## src/rtl/crc32_dat48_frame_engine.sv

```systemverilog
// Frame-level CRC-32 engine (poly 0x04C11DB7, MSB-first) over 48-bit words with byte-serial tail.
// Optional expected-CRC compare enabled by defining CRC32_CHECK_EN.
module crc32_dat48_frame_engine #(
    parameter logic [31:0] INIT   = 32'hFFFFFFFF,
    parameter logic [31:0] XOROUT = 32'h00000000
) (
    input  logic        CLK,
    input  logic        RST,
    input  logic        IN_VALID,
    output logic        IN_READY,
    input  logic        IN_SOF,
    input  logic        IN_EOF,
    input  logic [2:0]  IN_BYTES,
    input  logic [47:0] IN_DATA,
    output logic        CRC_VALID,
    output logic [31:0] CRC_OUT,
    output logic        FRAME_ERR
`ifdef CRC32_CHECK_EN
    ,
    input  logic [31:0] EXP_CRC,
    output logic        CRC_ERR
`endif
);

    localparam logic [31:0] POLY = 32'h04C11DB7;

    typedef enum logic [1:0] {
        ST_IDLE = 2'd0,
        ST_RUN  = 2'd1,
        ST_TAIL = 2'd2
    } state_t;

    // Handshake: a word transfers on a rising edge where IN_VALID and IN_READY are both high;
    // upstream keeps IN_* stable while IN_VALID=1 and IN_READY=0.

    state_t      state_q, state_d;
    logic [31:0] crc_q, crc_d;
    logic [47:0] hold_q, hold_d;
    logic [2:0]  cnt_q, cnt_d;
    logic [31:0] out_q, out_d;
    logic        valid_q, valid_d;
    logic        ferr_q, ferr_d;
`ifdef CRC32_CHECK_EN
    logic [31:0] exp_q, exp_d;
    logic        cerr_q, cerr_d;
`endif

    logic        xfer;
    logic [31:0] crc_in;
    logic [31:0] full_next;
    logic [31:0] byte_next;
    logic [2:0]  nbytes;

    function automatic logic [31:0] crc_word48(input logic [31:0] c, input logic [47:0] d);
        logic [31:0] r;
        logic        fb;
        r = c;
        for (int i = 47; i >= 0; i--) begin
            fb = r[31] ^ d[i];
            r  = {r[30:0], 1'b0};
            if (fb) r = r ^ POLY;
        end
        return r;
    endfunction

    function automatic logic [31:0] crc_byte(input logic [31:0] c, input logic [7:0] d);
        logic [31:0] r;
        logic        fb;
        r = c;
        for (int i = 7; i >= 0; i--) begin
            fb = r[31] ^ d[i];
            r  = {r[30:0], 1'b0};
            if (fb) r = r ^ POLY;
        end
        return r;
    endfunction

    assign IN_READY  = (state_q != ST_TAIL) && !RST;
    assign xfer      = IN_VALID && IN_READY;
    assign crc_in    = IN_SOF ? INIT : crc_q;
    assign full_next = crc_word48(crc_in, IN_DATA);
    assign byte_next = crc_byte(crc_q, hold_q[47:40]);
    assign nbytes    = (IN_BYTES == 3'd0 || IN_BYTES == 3'd7) ? 3'd6 : IN_BYTES;

    always_comb begin
        state_d = state_q;
        crc_d   = crc_q;
        hold_d  = hold_q;
        cnt_d   = cnt_q;
        out_d   = out_q;
        valid_d = 1'b0;
        ferr_d  = 1'b0;
`ifdef CRC32_CHECK_EN
        exp_d   = exp_q;
        cerr_d  = 1'b0;
`endif
        case (state_q)
            ST_IDLE, ST_RUN: begin
                if (xfer) begin
                    if (state_q == ST_IDLE && !IN_SOF) begin
                        ferr_d = 1'b1;
                    end else begin
                        // SOF inside an open frame abandons it and restarts from INIT.
                        if (state_q == ST_RUN && IN_SOF) ferr_d = 1'b1;
                        if (!IN_EOF) begin
                            crc_d   = full_next;
                            state_d = ST_RUN;
                        end else begin
`ifdef CRC32_CHECK_EN
                            exp_d = EXP_CRC;
`endif
                            if (nbytes == 3'd6) begin
                                out_d   = full_next ^ XOROUT;
                                valid_d = 1'b1;
`ifdef CRC32_CHECK_EN
                                cerr_d  = (full_next ^ XOROUT) != EXP_CRC;
`endif
                                crc_d   = INIT;
                                state_d = ST_IDLE;
                            end else begin
                                hold_d  = IN_DATA;
                                cnt_d   = nbytes;
                                crc_d   = crc_in;
                                state_d = ST_TAIL;
                            end
                        end
                    end
                end
            end
            ST_TAIL: begin
                hold_d = {hold_q[39:0], 8'h00};
                cnt_d  = cnt_q - 3'd1;
                if (cnt_q == 3'd1) begin
                    out_d   = byte_next ^ XOROUT;
                    valid_d = 1'b1;
`ifdef CRC32_CHECK_EN
                    cerr_d  = (byte_next ^ XOROUT) != exp_q;
`endif
                    crc_d   = INIT;
                    state_d = ST_IDLE;
                end else begin
                    crc_d = byte_next;
                end
            end
            default: state_d = ST_IDLE;
        endcase
    end

    always_ff @(posedge CLK or posedge RST) begin
        if (RST) begin
            state_q <= ST_IDLE;
            crc_q   <= INIT;
            hold_q  <= 48'h0;
            cnt_q   <= 3'd0;
            out_q   <= 32'h0;
            valid_q <= 1'b0;
            ferr_q  <= 1'b0;
`ifdef CRC32_CHECK_EN
            exp_q   <= 32'h0;
            cerr_q  <= 1'b0;
`endif
        end else begin
            state_q <= state_d;
            crc_q   <= crc_d;
            hold_q  <= hold_d;
            cnt_q   <= cnt_d;
            out_q   <= out_d;
            valid_q <= valid_d;
            ferr_q  <= ferr_d;
`ifdef CRC32_CHECK_EN
            exp_q   <= exp_d;
            cerr_q  <= cerr_d;
`endif
        end
    end

    assign CRC_VALID = valid_q;
    assign CRC_OUT   = out_q;
    assign FRAME_ERR = ferr_q;
`ifdef CRC32_CHECK_EN
    assign CRC_ERR   = cerr_q;
`endif

endmodule

```

## config.mk

```make
export PLATFORM = ihp-sg13g2
export DESIGN_NAME = crc32_dat48_frame_engine
export DESIGN_NICKNAME = d
export VERILOG_FILES = /design/src/rtl/crc32_dat48_frame_engine.sv
export SDC_FILE = /design/constraint.sdc
export NUM_CORES = 1
export LEC_CHECK = 0
export BUFFER_PORTS_ARGS = -buffer_cell sg13g2_buf_4
export CORE_ASPECT_RATIO = 1.75
export CORE_MARGIN = 20
export CORE_UTILIZATION = 65
export CTS_CLUSTER_SIZE = 7
export DETAILED_ROUTE_END_ITERATION = 10
export PLACE_DENSITY = 0.92
export SKIP_CTS_REPAIR_TIMING = 1
export SYNTH_ARGS = -nofsm -noshare
export SYNTH_HDL_FRONTEND = slang
export SYNTH_SLANG_ARGS = --single-unit
```

## constraint.sdc

```tcl
create_clock -name CLK -period 8.85 [get_ports CLK]
set_input_delay 1.3275 -clock CLK [delete_from_list [all_inputs] [get_ports CLK]]
set_output_delay 1.3275 -clock CLK [all_outputs]
set_load 0.02 [all_outputs]
```

==> results summary, run 1 <==
During placement, the flow inserted port buffers numbering 90. The slowest stage of the critical path belongs to the cell xnor2_1. The largest total area in the synthesized netlist belongs to xnor2_1. The path class of the tightest hold or removal check is reg -> reg.

The most heavily used metal layer in global routing is Metal2. The first-pass GRT wire length is 71200 um. The total number of vias is roughly 10k. The synthesized instance count came out at approximately 1.3k. The violation count after the first detailed-route iteration is between 1k and 1.5k.

The number of tap cells inserted came out at 0. The setup violation total in the final timing report is 0. In this run the tightest slew margin relative to its limit is 0.752. The number of warnings printed during yosys synthesis came out at 1. The area of the die came out at 45400 sq um. The highest cell delay on the worst timing path came out at around 0.48 ns. The number of iterations in the first detailed-routing pass came out at 5. The clock arrives with ~0.012 ns of skew. For this run, global-route usage on Metal2 was measured as 0.381. After global routing the overflow that remains totals 0. The checks that failed: max-fanout violations. The final hold violation count came out at 0.

The initial antenna violation count came to 0. The number of max-fanout violations in the final report came out at 1. The via count of the first global-routing pass came to approximately 9.5k.

The detailed placement HPWL is approximately 37000 um. The post-detailed-routing wire length came out at between 40000 and 50000 um. Summing every instance area after synthesis gives around 19000 sq um. The post-synthesis average cell area is around 15 sq um.

The fraction of layout cells with a size suffix above 1 came out at 0.100. From synthesis to final layout, the design area changed by 14.2%. The placeable core region came out at between 20000 and 30000 sq um.

The endpoint required time on the critical path is 9.07 ns. The dominant synthesized flop cell is dfrbpq_1. The critical path start-end classification is in -> reg. The sequential area share after synthesis came out at 0.304. The starting utilization of the core area is 0.663. The count of distinct cell types in the synthesized netlist came out at 27.

The number of synthesized register bits is around 120. The count of final max-slew check failures came out at 0. Entering global routing, the biggest net connects 17 pins. The run finished, with violations left.

For the pin with the worst max-slew slack, the measured transition is between 0.6 and 0.7 ns. The post-route fraction of the period consumed by the critical path came out at 0.702. In the final timing run, aggregate negative setup slack is 0 ns. After clock tree synthesis, the clock-pin slew on the worst setup and hold paths is ~0.030 ns. For this run, design rule violations remaining after detail routing come to 0. The global-route Metal3 utilization came out at 0.170. The longest clock path from root to sink contains 3 buffers.

The largest delay contributor family on the critical path is XOR/XNOR gates. The startpoint type of the worst setup path is an input port. 0 antenna diodes ended up in the layout. TritonCTS built the clock tree. In the post-synthesis netlist, the biggest area contributors are xnor2_1, dfrbpq_1, xor2_1. The antenna violation net count after detailed routing came out at 0. The minimum clock period came out at between 6 and 7 ns. Fill cells in the final layout number 1151.

The number of core rows came out at 59. At the worst endpoint, the arrival time is approximately 6.4 ns. The average vias per placed instance came out at about 7.0. The achievable frequency came out at roughly 160 MHz. The cell that appears most often on the critical path is xnor2_1.

Setup repair after global routing left no endpoint under its margin. After detailed routing, the average wire length per cell comes to between 30 and 40 um. The horizontal die dimension came out at 170 um.

The critical path goes through buf_4 > buf_1 > buf_1 > buf_1 > buf_1 > buf_1 > nor2_1 > xnor2_1 > xnor2_1 > xnor2_1 > xnor2_1 > xnor2_1 > xor2_1 > xnor2_1 > xnor2_1 > xnor2_1 > xnor2_1 > xor2_1 > xnor2_1 > xnor2_1 > xnor2_1 > a21oi_1 > o21ai_1. The largest fanout on the critical path came out at 8. The CTS H-tree depth is 5. Max-cap violations in this run came to 0. The later-pin clock latency in the skew report is between 0.3 and 0.4 ns. In this run, CTS created clock tree buffers numbering 49.

The top-level I/O count came out at between 90 and 100. The weighted congestion at the end of routability-driven global placement came out at roughly 0.63. The number of nets in the finished design came out at ~1.5k. In the global route stage, Metal4 resource usage came out at 0.0454. CTS saw ~120 sinks. The height of the die came out at about 270 um. Across every metal layer, demand over resource in global routing totals 0.142. STA classifies the critical path endpoint as a register. The tree is rooted in a buf_8. Of the post-synthesis cell area, the dominant cell type holds 0.341. Counting every net in the synthesized netlist gives between 1k and 1.5k. Together, buffers and inverters on the worst path number 6.
## cell usage in the layout (no fill, tap or decap)
| cell | instances |
|---|---|
| inv_1 | 39 |
| nor3_1 | 8 |
| nor2b_1 | 14 |
| nand3_1 | 12 |
| nand2_1 | 47 |
| mux2_1 | 9 |
| and2_1 | 34 |
| nor2_2 | 1 |
| dfrbpq_1 | 119 |
| buf_16 | 16 |
| a21oi_1 | 121 |
| nand3b_1 | 1 |
| a21o_1 | 11 |
| xnor2_1 | 451 |
| buf_4 | 90 |
| mux2_2 | 1 |
| a21oi_2 | 2 |
| nor2_1 | 116 |
| buf_1 | 87 |
| buf_8 | 33 |
| or2_1 | 3 |
| nand2b_1 | 6 |
| xor2_1 | 101 |
| a22oi_1 | 14 |
| o21ai_1 | 77 |
| a221oi_1 | 13 |
## Yosys cell counts (3+ instances only)
cell type  count
nand2_1       47
o21ai_1       77
buf_2         17
a21o_1        11
a221oi_1      13
and2_1        34
a21oi_1      121
xnor2_1      451
buf_1         56
xor2_1       101
nor2_1       116
nand3_1       12
nor3_1         8
inv_1         30
buf_4          5
nor2b_1       14
or2_1          3
mux2_1         9
nand2b_1       6
dfrbpq_1     119
a22oi_1       14
## layer usage
| metal | vias up | wire, um |
|---|---|---|
| Metal1 | 4472 | - |
| Metal2 | 4739 | 22600 |
| Metal3 | 814 | 17000 |
| Metal4 | 27 | 8200 |
| Metal5 | - | 105 |
## worst min-delay path, stage by stage, from the launching register on
cell and delay [ns]:
dfrbpq_1 0.18, nand2_1 0.04, o21ai_1 0.04
## logic make-up after synthesis
logic type / Yosys count / share of synthesized area
compound gates: 238 / 0.120
simple gates: 242 / 0.0994
mux: 10 / 0.00956
xor+xnor: 552 / 0.418
flops: 119 / 0.304
buf+inv: 112 / 0.0487
## registers in the layout, indices dropped and copies added (netlist names)
register / cells
hold_q: 48
CRC_OUT: 32
state_q: 2
CRC_VALID: 1
cnt_q: 3
crc_q: 32
FRAME_ERR: 1
## worst paths after layout
check / from / end / cells past startpoint / slack [ns]
setup / recovery: IN_SOF / CRC_OUT[28] / 23 / 2.63
min in group asynchronous: RST / FRAME_ERR / 2 / 1.17
hold reg to reg: CRC_OUT[0] / CRC_OUT[0] / 2 / 0.29
setup reg to reg: crc_q[31] / CRC_OUT[28] / 18 / 3.46
max in group asynchronous: RST / hold_q[14] / 7 / 6.33
hold / removal: CRC_OUT[0] / CRC_OUT[0] / 2 / 0.29
## final cells by class
type	instances	area [sq um]	share of cell area
Timing Repair Buffer	177	1940	0.0885
Sequential cell	119	5830	0.266
Inverter	30	163	0.00746
Clock inverter	9	49.0	0.00224
Clock buffer	49	1500	0.0687
Multi-Input combinational cell	1042	12400	0.567
## stage by stage
stage | hold WS [ns] | instance area, sq um | cells | util | setup WS [ns]
2_1_floorplan | 0.272 | 19200 | 1273 | - | 4.14
3_3_place_gp | 0.275 | 20300 | 1368 | 0.704 | 2.90
3_5_place_dp | 0.278 | 20300 | 1368 | 0.704 | 2.55
4_1_cts | 0.285 | 21900 | 1426 | 0.757 | 2.75
5_1_grt | 0.299 | 21900 | 1426 | 0.757 | 2.34
6_report | 0.285 | 21900 | 1426 | 0.757 | 2.63
Power of run 1 is not shown: default switching activity piles up to over one toggle a cycle in this logic, so the estimate is an artifact.
==> run 2, diff against run 1 <==
--- a/config.mk
+++ b/config.mk
@@ -5,13 +5,14 @@
 export SDC_FILE = /design/constraint.sdc
 export NUM_CORES = 1
 export LEC_CHECK = 0
+export ABC_AREA = 1
 export BUFFER_PORTS_ARGS = -buffer_cell sg13g2_buf_4
 export CORE_ASPECT_RATIO = 1.75
 export CORE_MARGIN = 20
-export CORE_UTILIZATION = 65
+export CORE_UTILIZATION = 57
 export CTS_CLUSTER_SIZE = 7
 export DETAILED_ROUTE_END_ITERATION = 10
-export PLACE_DENSITY = 0.92
+export PLACE_DENSITY = 0.85
 export SKIP_CTS_REPAIR_TIMING = 1
 export SYNTH_ARGS = -nofsm -noshare
 export SYNTH_HDL_FRONTEND = slang
==> constraint.sdc (replaced) <==
create_clock -name CLK -period 5.3 [get_ports CLK]
set_input_delay 0.795 -clock CLK [delete_from_list [all_inputs] [get_ports CLK]]
set_output_delay 0.795 -clock CLK [all_outputs]
set_load 0.02 [all_outputs]
==> run 2 against run 1 <==
The flow still finishes with violations (max-fanout violations). Setup slack got worse by 2.3 ns. First-iteration DRC count up 13%. Die area is 29% higher. Non-clock buffer count grew 46. Cell count is 43% higher. Via count increased by 34%. Critical path depth increased by 3. Cell area grew 17%. Utilization fell by 11 points. Clock-buffer cell count is the same. Highest routed layer unchanged.
==> results summary, run 2 <==
The later pin in the worst-skew pair is clocked with a latency of 0.37 ns. The biggest area contributor in the post-synthesis netlist is dfrbpq_1. The arrival time at the worst endpoint came out at 5.21 ns. The number of nets in the finished design is 2088. The total CTS buffers came out at 49. By area, the combinational part of the netlist is dominated by simple AND/OR/NAND/NOR gates.

The simple-gate share of the synthesized area came out at 0.280. The overall global routing resource usage is 0.131. The final clock skew is between 0.01 and 0.015 ns.

CTS built an H-tree with a depth of 5. The most frequent cell after synthesis is nand2_1. For the final routed database, the setup TNS stands at 0 ns. For this run, the top clock speed supported by timing is around 200 MHz.

The number of max-fanout violations in the final report is 1. The remaining design rule violation count came out at 0. The first detailed-routing pass ran for 5 iterations. In this run, the number of DRC markers left after iteration 0 of detailed routing was approximately 1.4k. The slew at the pin closest to its max-slew limit came out at 0.638 ns. In this design, the stage delay of the slowest critical-path cell is ~0.35 ns. The CTS tree is done. The area of all sequential standard cells is slightly below 6000 sq um. Clock-pin slew was measured on the worst setup and hold paths at roughly 0.02 ns.

The relative slew slack came out at 0.745. Among all flip-flop cells after synthesis, the most frequent one is dfrbpq_1. Along the worst path, the maximum fanout reaches 8. The number of tap cells inserted is 0.

Yosys attributes the largest share of cell area to dfrbpq_1, xnor2_1, nand2_1. Among cell families on the critical path, the largest total delay comes from XOR/XNOR gates. STA classifies the critical path startpoint as an input port. The fraction of layout cells with a size suffix above 1 came out at 0.111. The count of distinct cell types in the synthesized netlist came out at 27. The final hold violation count came out at 0. Of the total synthesized cell area, the portion taken by XOR and XNOR cells is 0.257. The endpoint required time on the critical path came out at 5.55 ns. The post-synthesis net count came out at approximately 1.9k. The post-route fraction of the period consumed by the critical path is 0.936.

The sequential area share after synthesis came out at 0.255. The largest buffer count on any clock path is 3. After detailed routing, the total wire length is between 50000 and 60000 um. The total of fill cells in the finished design is 2019. The setup path with the least slack is of type in -> reg. Port buffering added 90 buffers. The count of nets left with antenna violations once routing finished came out at 0. The checks that failed: max-fanout violations.

The cell type of the slowest stage on the worst timing path is xnor2_1. After synthesis the cells add up to around 23000 sq um. Detailed placement finished with a half-perimeter wire length of around 48000 um. The minimum clock period is around 5.0 ns. The total overflow left after global routing is 0. The routed layout has 13.5k vias. Across the run, the number of max-cap violations was 0.

Setup repair after global routing left no endpoint under its margin. For this run, the number of Yosys warnings is 1. The synthesized instance count came out at 1863. The largest register by flop count is hold_q.

The synthesized design contains approximately 120 register bits. The sort of element at the end of the critical path is a register. The compound-cell area share of the yosys netlist was 0.118.

The initial antenna violation count is 0. The leading cell type in the layout, fill and taps excluded is nand2_1. The top-level I/O count is slightly above 90. The weighted congestion at the end of routability-driven global placement is a little under 0.6. The area added between synthesis and finish is 11.5%. The run finished, with violations left. The register with the most flip-flops in the layout has 48 of them. After detailed routing, the number of vias per cell comes to 6.63. The first global-routing pass estimated ~86000 um of wire.

The count of final max-slew check failures was 0. The mux cell area share after synthesis is 0.000793. The height of the die is a little over 300 um.

Averaged over all synthesized cells, the footprint is ~12 sq um. The area of the die is approximately 58000 sq um. The minimum setup slack among reg-to-reg paths came out at roughly 0.80 ns.

In the synthesized netlist, the cells that appear most often are nand2_1, xnor2_1, inv_1, o21ai_1, nand3_1. The share of synthesized area in the top cell type comes to 0.255. The via count of the first global-routing pass is ~12k. The starting utilization of the core area is 0.580. The number of diodes added for antenna fixing is 0. The setup violation total in the final timing report came out at 0. The clock drives ~120 sinks. The number of core rows is a little under 70.

The kind of path behind the tightest hold check is reg -> reg. The total area of multi-input combinational cells came out at roughly 15000 sq um. The wire length per cell after detailed routing is between 20 and 30 um. The placeable core region came out at 39400 sq um. The horizontal die dimension came out at approximately 190 um. The total buffers and inverters traversed by the critical path is 5. Entering global routing, the biggest net connects 17 pins.

Leaving out fill and tap cells, the most frequent cells in the layout are nand2_1, xnor2_1, inv_1, o21ai_1, buf_1. The root buffer cell chosen for the clock tree is buf_8. The most numerous cell type found on the critical path is xnor2_1.
-- run 2: cell types whose count changed after synthesis, sizes merged, moves of 7 or more --
| cell | delta |
|---|---|
| a221oi | -13 |
| nand3 | +113 |
| o21ai | +60 |
| a21oi | -11 |
| buf | +23 |
| nand2 | +469 |
| inv | +122 |
| nand2b | +26 |
| xor2 | -28 |
| mux2 | -9 |
| xnor2 | -119 |
| a21o | +7 |
| nor2 | -18 |
| and2 | -34 |
-- run 2: final cells by class --
type,instances,share of cell area
Multi-Input combinational cell,1487,0.588
Sequential cell,119,0.229
Timing Repair Buffer,223,0.0892
Clock buffer,49,0.0590
Inverter,152,0.0334
Clock inverter,9,0.00192
-- run 2: path summary, 6_finish.rpt --
kind	depth (start not counted)	to	from
min	2	CRC_OUT[2]	CRC_OUT[2]
min in group asynchronous	2	CRC_OUT[27]	RST
max reg2reg	27	crc_q[26]	crc_q[27]
min reg2reg	2	CRC_OUT[2]	CRC_OUT[2]
max in group asynchronous	7	CRC_OUT[15]	RST
max	26	crc_q[26]	IN_SOF
-- run 2: kinds of logic after synthesis --
kind of cell    Yosys count
simple gates            796
compound gates          285
flops                   119
xor+xnor                405
buf+inv                 257
mux                       1
-- run 2: per-stage QoR --
stage	utilization	setup slack, ns	cell area [sq um]	cells	hold WS, ns
finish	0.647	0.341	25500	2039	0.286
global route	0.647	0.00201	25500	2039	0.306
CTS	0.646	0.345	25500	2037	0.291
detailed placement	0.607	0.0138	23900	1979	0.284
global placement	0.607	0.140	23900	1979	0.278
floorplan	-	1.13	22900	1863	0.268
-- run 2: layer usage --
layer / routed length, um / up-vias / global-route usage
Metal3: 20300 / 1096 / 0.161
Metal4: 10600 / 20 / 0.0399
Metal1: - / 6298 / -
Metal2: 26900 / 6100 / 0.350
Metal5: 128 / - / 0
-- run 2: worst reg2reg max path: stages, from the launching register on --
cell	delay (ns)
dfrbpq_1	0.22
nand2_1	0.09
nand2b_1	0.05
nand2_1	0.26
xor2_1	0.19
buf_1	0.15
nand2_1	0.06
nand2_1	0.21
nand2_1	0.10
nand2_1	0.15
nand2_1	0.08
nand2_1	0.10
xnor2_1	0.26
buf_1	0.21
nand2_1	0.11
nand2_2	0.09
xnor2_1	0.17
nand2_2	0.11
nand2_2	0.12
xnor2_1	0.14
xnor2_1	0.31
xnor2_1	0.35
xnor2_1	0.18
xnor2_1	0.32
a22oi_1	0.12
o21ai_1	0.11
nand2_1	0.08
nand2_1	0.04
Power of run 2 is left out for the same reason.
==> run 3, diff against run 2 <==
==> constraint.sdc (replaced) <==
create_clock -name CLK -period 5.3 [get_ports CLK]
set_input_delay 1.325 -clock CLK [delete_from_list [all_inputs] [get_ports CLK]]
set_output_delay 1.325 -clock CLK [all_outputs]
set_load 0.02 [all_outputs]
==> run 3 against run 2 <==
Cell count grew 2.7%. The run still ends with max-fanout violations unresolved. Fmax shrank 3.1%. Highest routed layer unchanged. Largest cell class unchanged. Sequential cell count is the same. Wire length up 2.1%. Clock skew decreased by 0.0079 ns. Utilization is 1.2 points higher. Clock-buffer cell count unchanged.
==> results summary, run 3 (synthesized netlist as in run 2, its figures left out) <==
Among the stages of the critical path, the cell type that occurs most often is nand2_1. The number of diodes added for antenna fixing came out at 0. The initial antenna violation count came to 0.

The count of final max-slew check failures came out at 0. The largest fanout on the critical path is 8. The weighted congestion at the end of routability-driven global placement came out at roughly 0.64. The CTS H-tree depth came out at 5. The final reports fail on max-fanout violations. The run finished, with violations left. The post-route fraction of the period consumed by the critical path came out at 0.966.

The violation count after the first detailed-route iteration is about 1.1k. The setup violation total in the final timing report came out at 0. In the global route stage, overall resource usage came out at 0.131. In this run the remaining antenna-violating nets after routing total 0.

The area after detailed placement came out at 24100 sq um. The remaining design rule violation count is 0. The total number of vias came out at 13.8k. In the layout the commonest cells are nand2_1, xnor2_1, buf_1, inv_1, o21ai_1. The CTS sink count came out at roughly 120. The total Metal3 wirelength after detailed routing came out at around 21000 um.

The top-level I/O count came out at 91. The number of iterations in the first detailed-routing pass came out at 5. The number of core rows is slightly below 70. The achievable frequency is a little under 200 MHz.

The area added between synthesis and finish is 13.7%. The first global-routing pass estimated approximately 86000 um of wire. The final hold slack is about 0.29 ns. The endpoint required time on the critical path is about 5.5 ns. The minimum clock period is roughly 5.1 ns. The CTS root buffer is buf_8. The layer flagged by global routing as most heavily used is Metal2. Across the routed clock network, the largest skew measured is 0.00575 ns. The via count of the first global-routing pass is 12.5k. For this run, global-route usage on Metal4 was measured as 0.0450.

The total CTS buffers is a little under 50. The routing usage on Metal2 came out at 0.342. The wire length per cell after detailed routing came out at approximately 28 um. The setup path with the least slack is of type in -> reg. The largest buffer count on any clock path came out at 3.

The starting utilization of the core area is 0.580. The minimum setup slack among reg-to-reg paths came out at 1.12 ns. The later-pin clock latency in the skew report came out at about 0.37 ns.

The cell type of the slowest stage on the worst timing path is xnor2_1. The average vias per placed instance is roughly 6.6. The number of nets in the finished design came out at 2143. Broken down by cell family, the worst path's largest delay share belongs to simple AND/OR/NAND/NOR gates. The number of flip-flops under the largest register name is 48.

The final instance area came out at ~26000 sq um. The relative slew slack is 0.776. The slew at the pin closest to its max-slew limit came out at between 0.5 and 0.6 ns. Registers take 5830 sq um.

In the final layout, the multi-input gates occupy about 15000 sq um. The Metal4 layer wire length in the routed design is roughly 11000 um. The startpoint identified for the worst hold timing path is CRC_OUT[8].

The placeable core region came out at slightly below 40000 sq um. The port buffer count is 90. In the final routing, the length of wire on Metal2 measures around 27000 um. The startpoint type of the worst setup path is an input port. The post-detailed-routing wire length is approximately 59000 um. The CTS tree is done.

The number of max-fanout violations in the final report came out at 1. The horizontal die dimension came out at between 150 and 200 um. STA classifies the critical path endpoint as a register. Once detailed placement completed, the half-perimeter wirelength came to ~48000 um. The leading cell type in the layout, fill and taps excluded is nand2_1. Data on the critical path arrives at its endpoint at ~5.4 ns. The remaining global-route overflow is 0.

The largest register by flop count is hold_q. The area of the die is between 50000 and 60000 sq um. Measured along the y axis, the die boundary spans 305 um. The number of tap cells inserted came out at 0.

In this run the worst setup path begins at IN_SOF. The number of max-cap violations came out at 0. The fraction of layout cells with a size suffix above 1 is 0.119.

The reg-to-reg critical path startpoint is crc_q[31]. The tightest min-delay check is of the reg -> reg type. The clock input transition at the sequential cells of the worst setup and hold paths came out at roughly 0.02 ns. The highest cell delay on the worst timing path is 0.31 ns. The total buffers and inverters traversed by the critical path came out at 6. The global-route Metal3 utilization is 0.160. The pin count of the biggest net entering global routing is 17. The final hold violation count was 0. Fill cells in the final layout number approximately 2k.
## run 3: worst reg2reg max path: cells and delay by family (launching register included)
kind                   cells  stage delay, ns
AND/OR/NAND/NOR           20            2.30
XOR/XNOR                   6            1.09
AO/OA/AOI/OAI              3            0.28
flip-flops                 1            0.25
buffers and inverters      1            0.14
## run 3: final timing paths
kind / end / cells past startpoint
min: CRC_OUT[8] / 2
min in group asynchronous: crc_q[23] / 2
max reg2reg: crc_q[5] / 30
max: crc_q[5] / 36
max in group asynchronous: hold_q[6] / 6
min reg2reg: CRC_OUT[8] / 2
## run 3: metal layers
metal,part of all wire,up-vias
Metal1,-,6418
Metal2,0.45,6244
Metal3,0.35,1146
Metal4,0.19,26
Metal5,0.0011,-
## run 3: cell type report
class                      count  share of cell area
inverter                     152              0.0327
clock inverter                 9             0.00188
multi-input combinational   1487               0.578
clock buffer                  49              0.0579
sequential                   119               0.224
timing repair buffer         278               0.105
## run 3: metrics by stage
step | instances | utilization | TNS (ns) | worst slack, ns
detailed placement | 2000 | 0.611 | -6.75 | -0.285
finish | 2094 | 0.659 | 0 | 0.183
global route | 2094 | 0.659 | -0.316 | -0.0618
floorplan | 1863 | - | 0 | 0.602
global placement | 2000 | 0.611 | -1.26 | -0.198
CTS | 2058 | 0.651 | 0 | 0.0935
Power of run 3 is left out for the same reason.
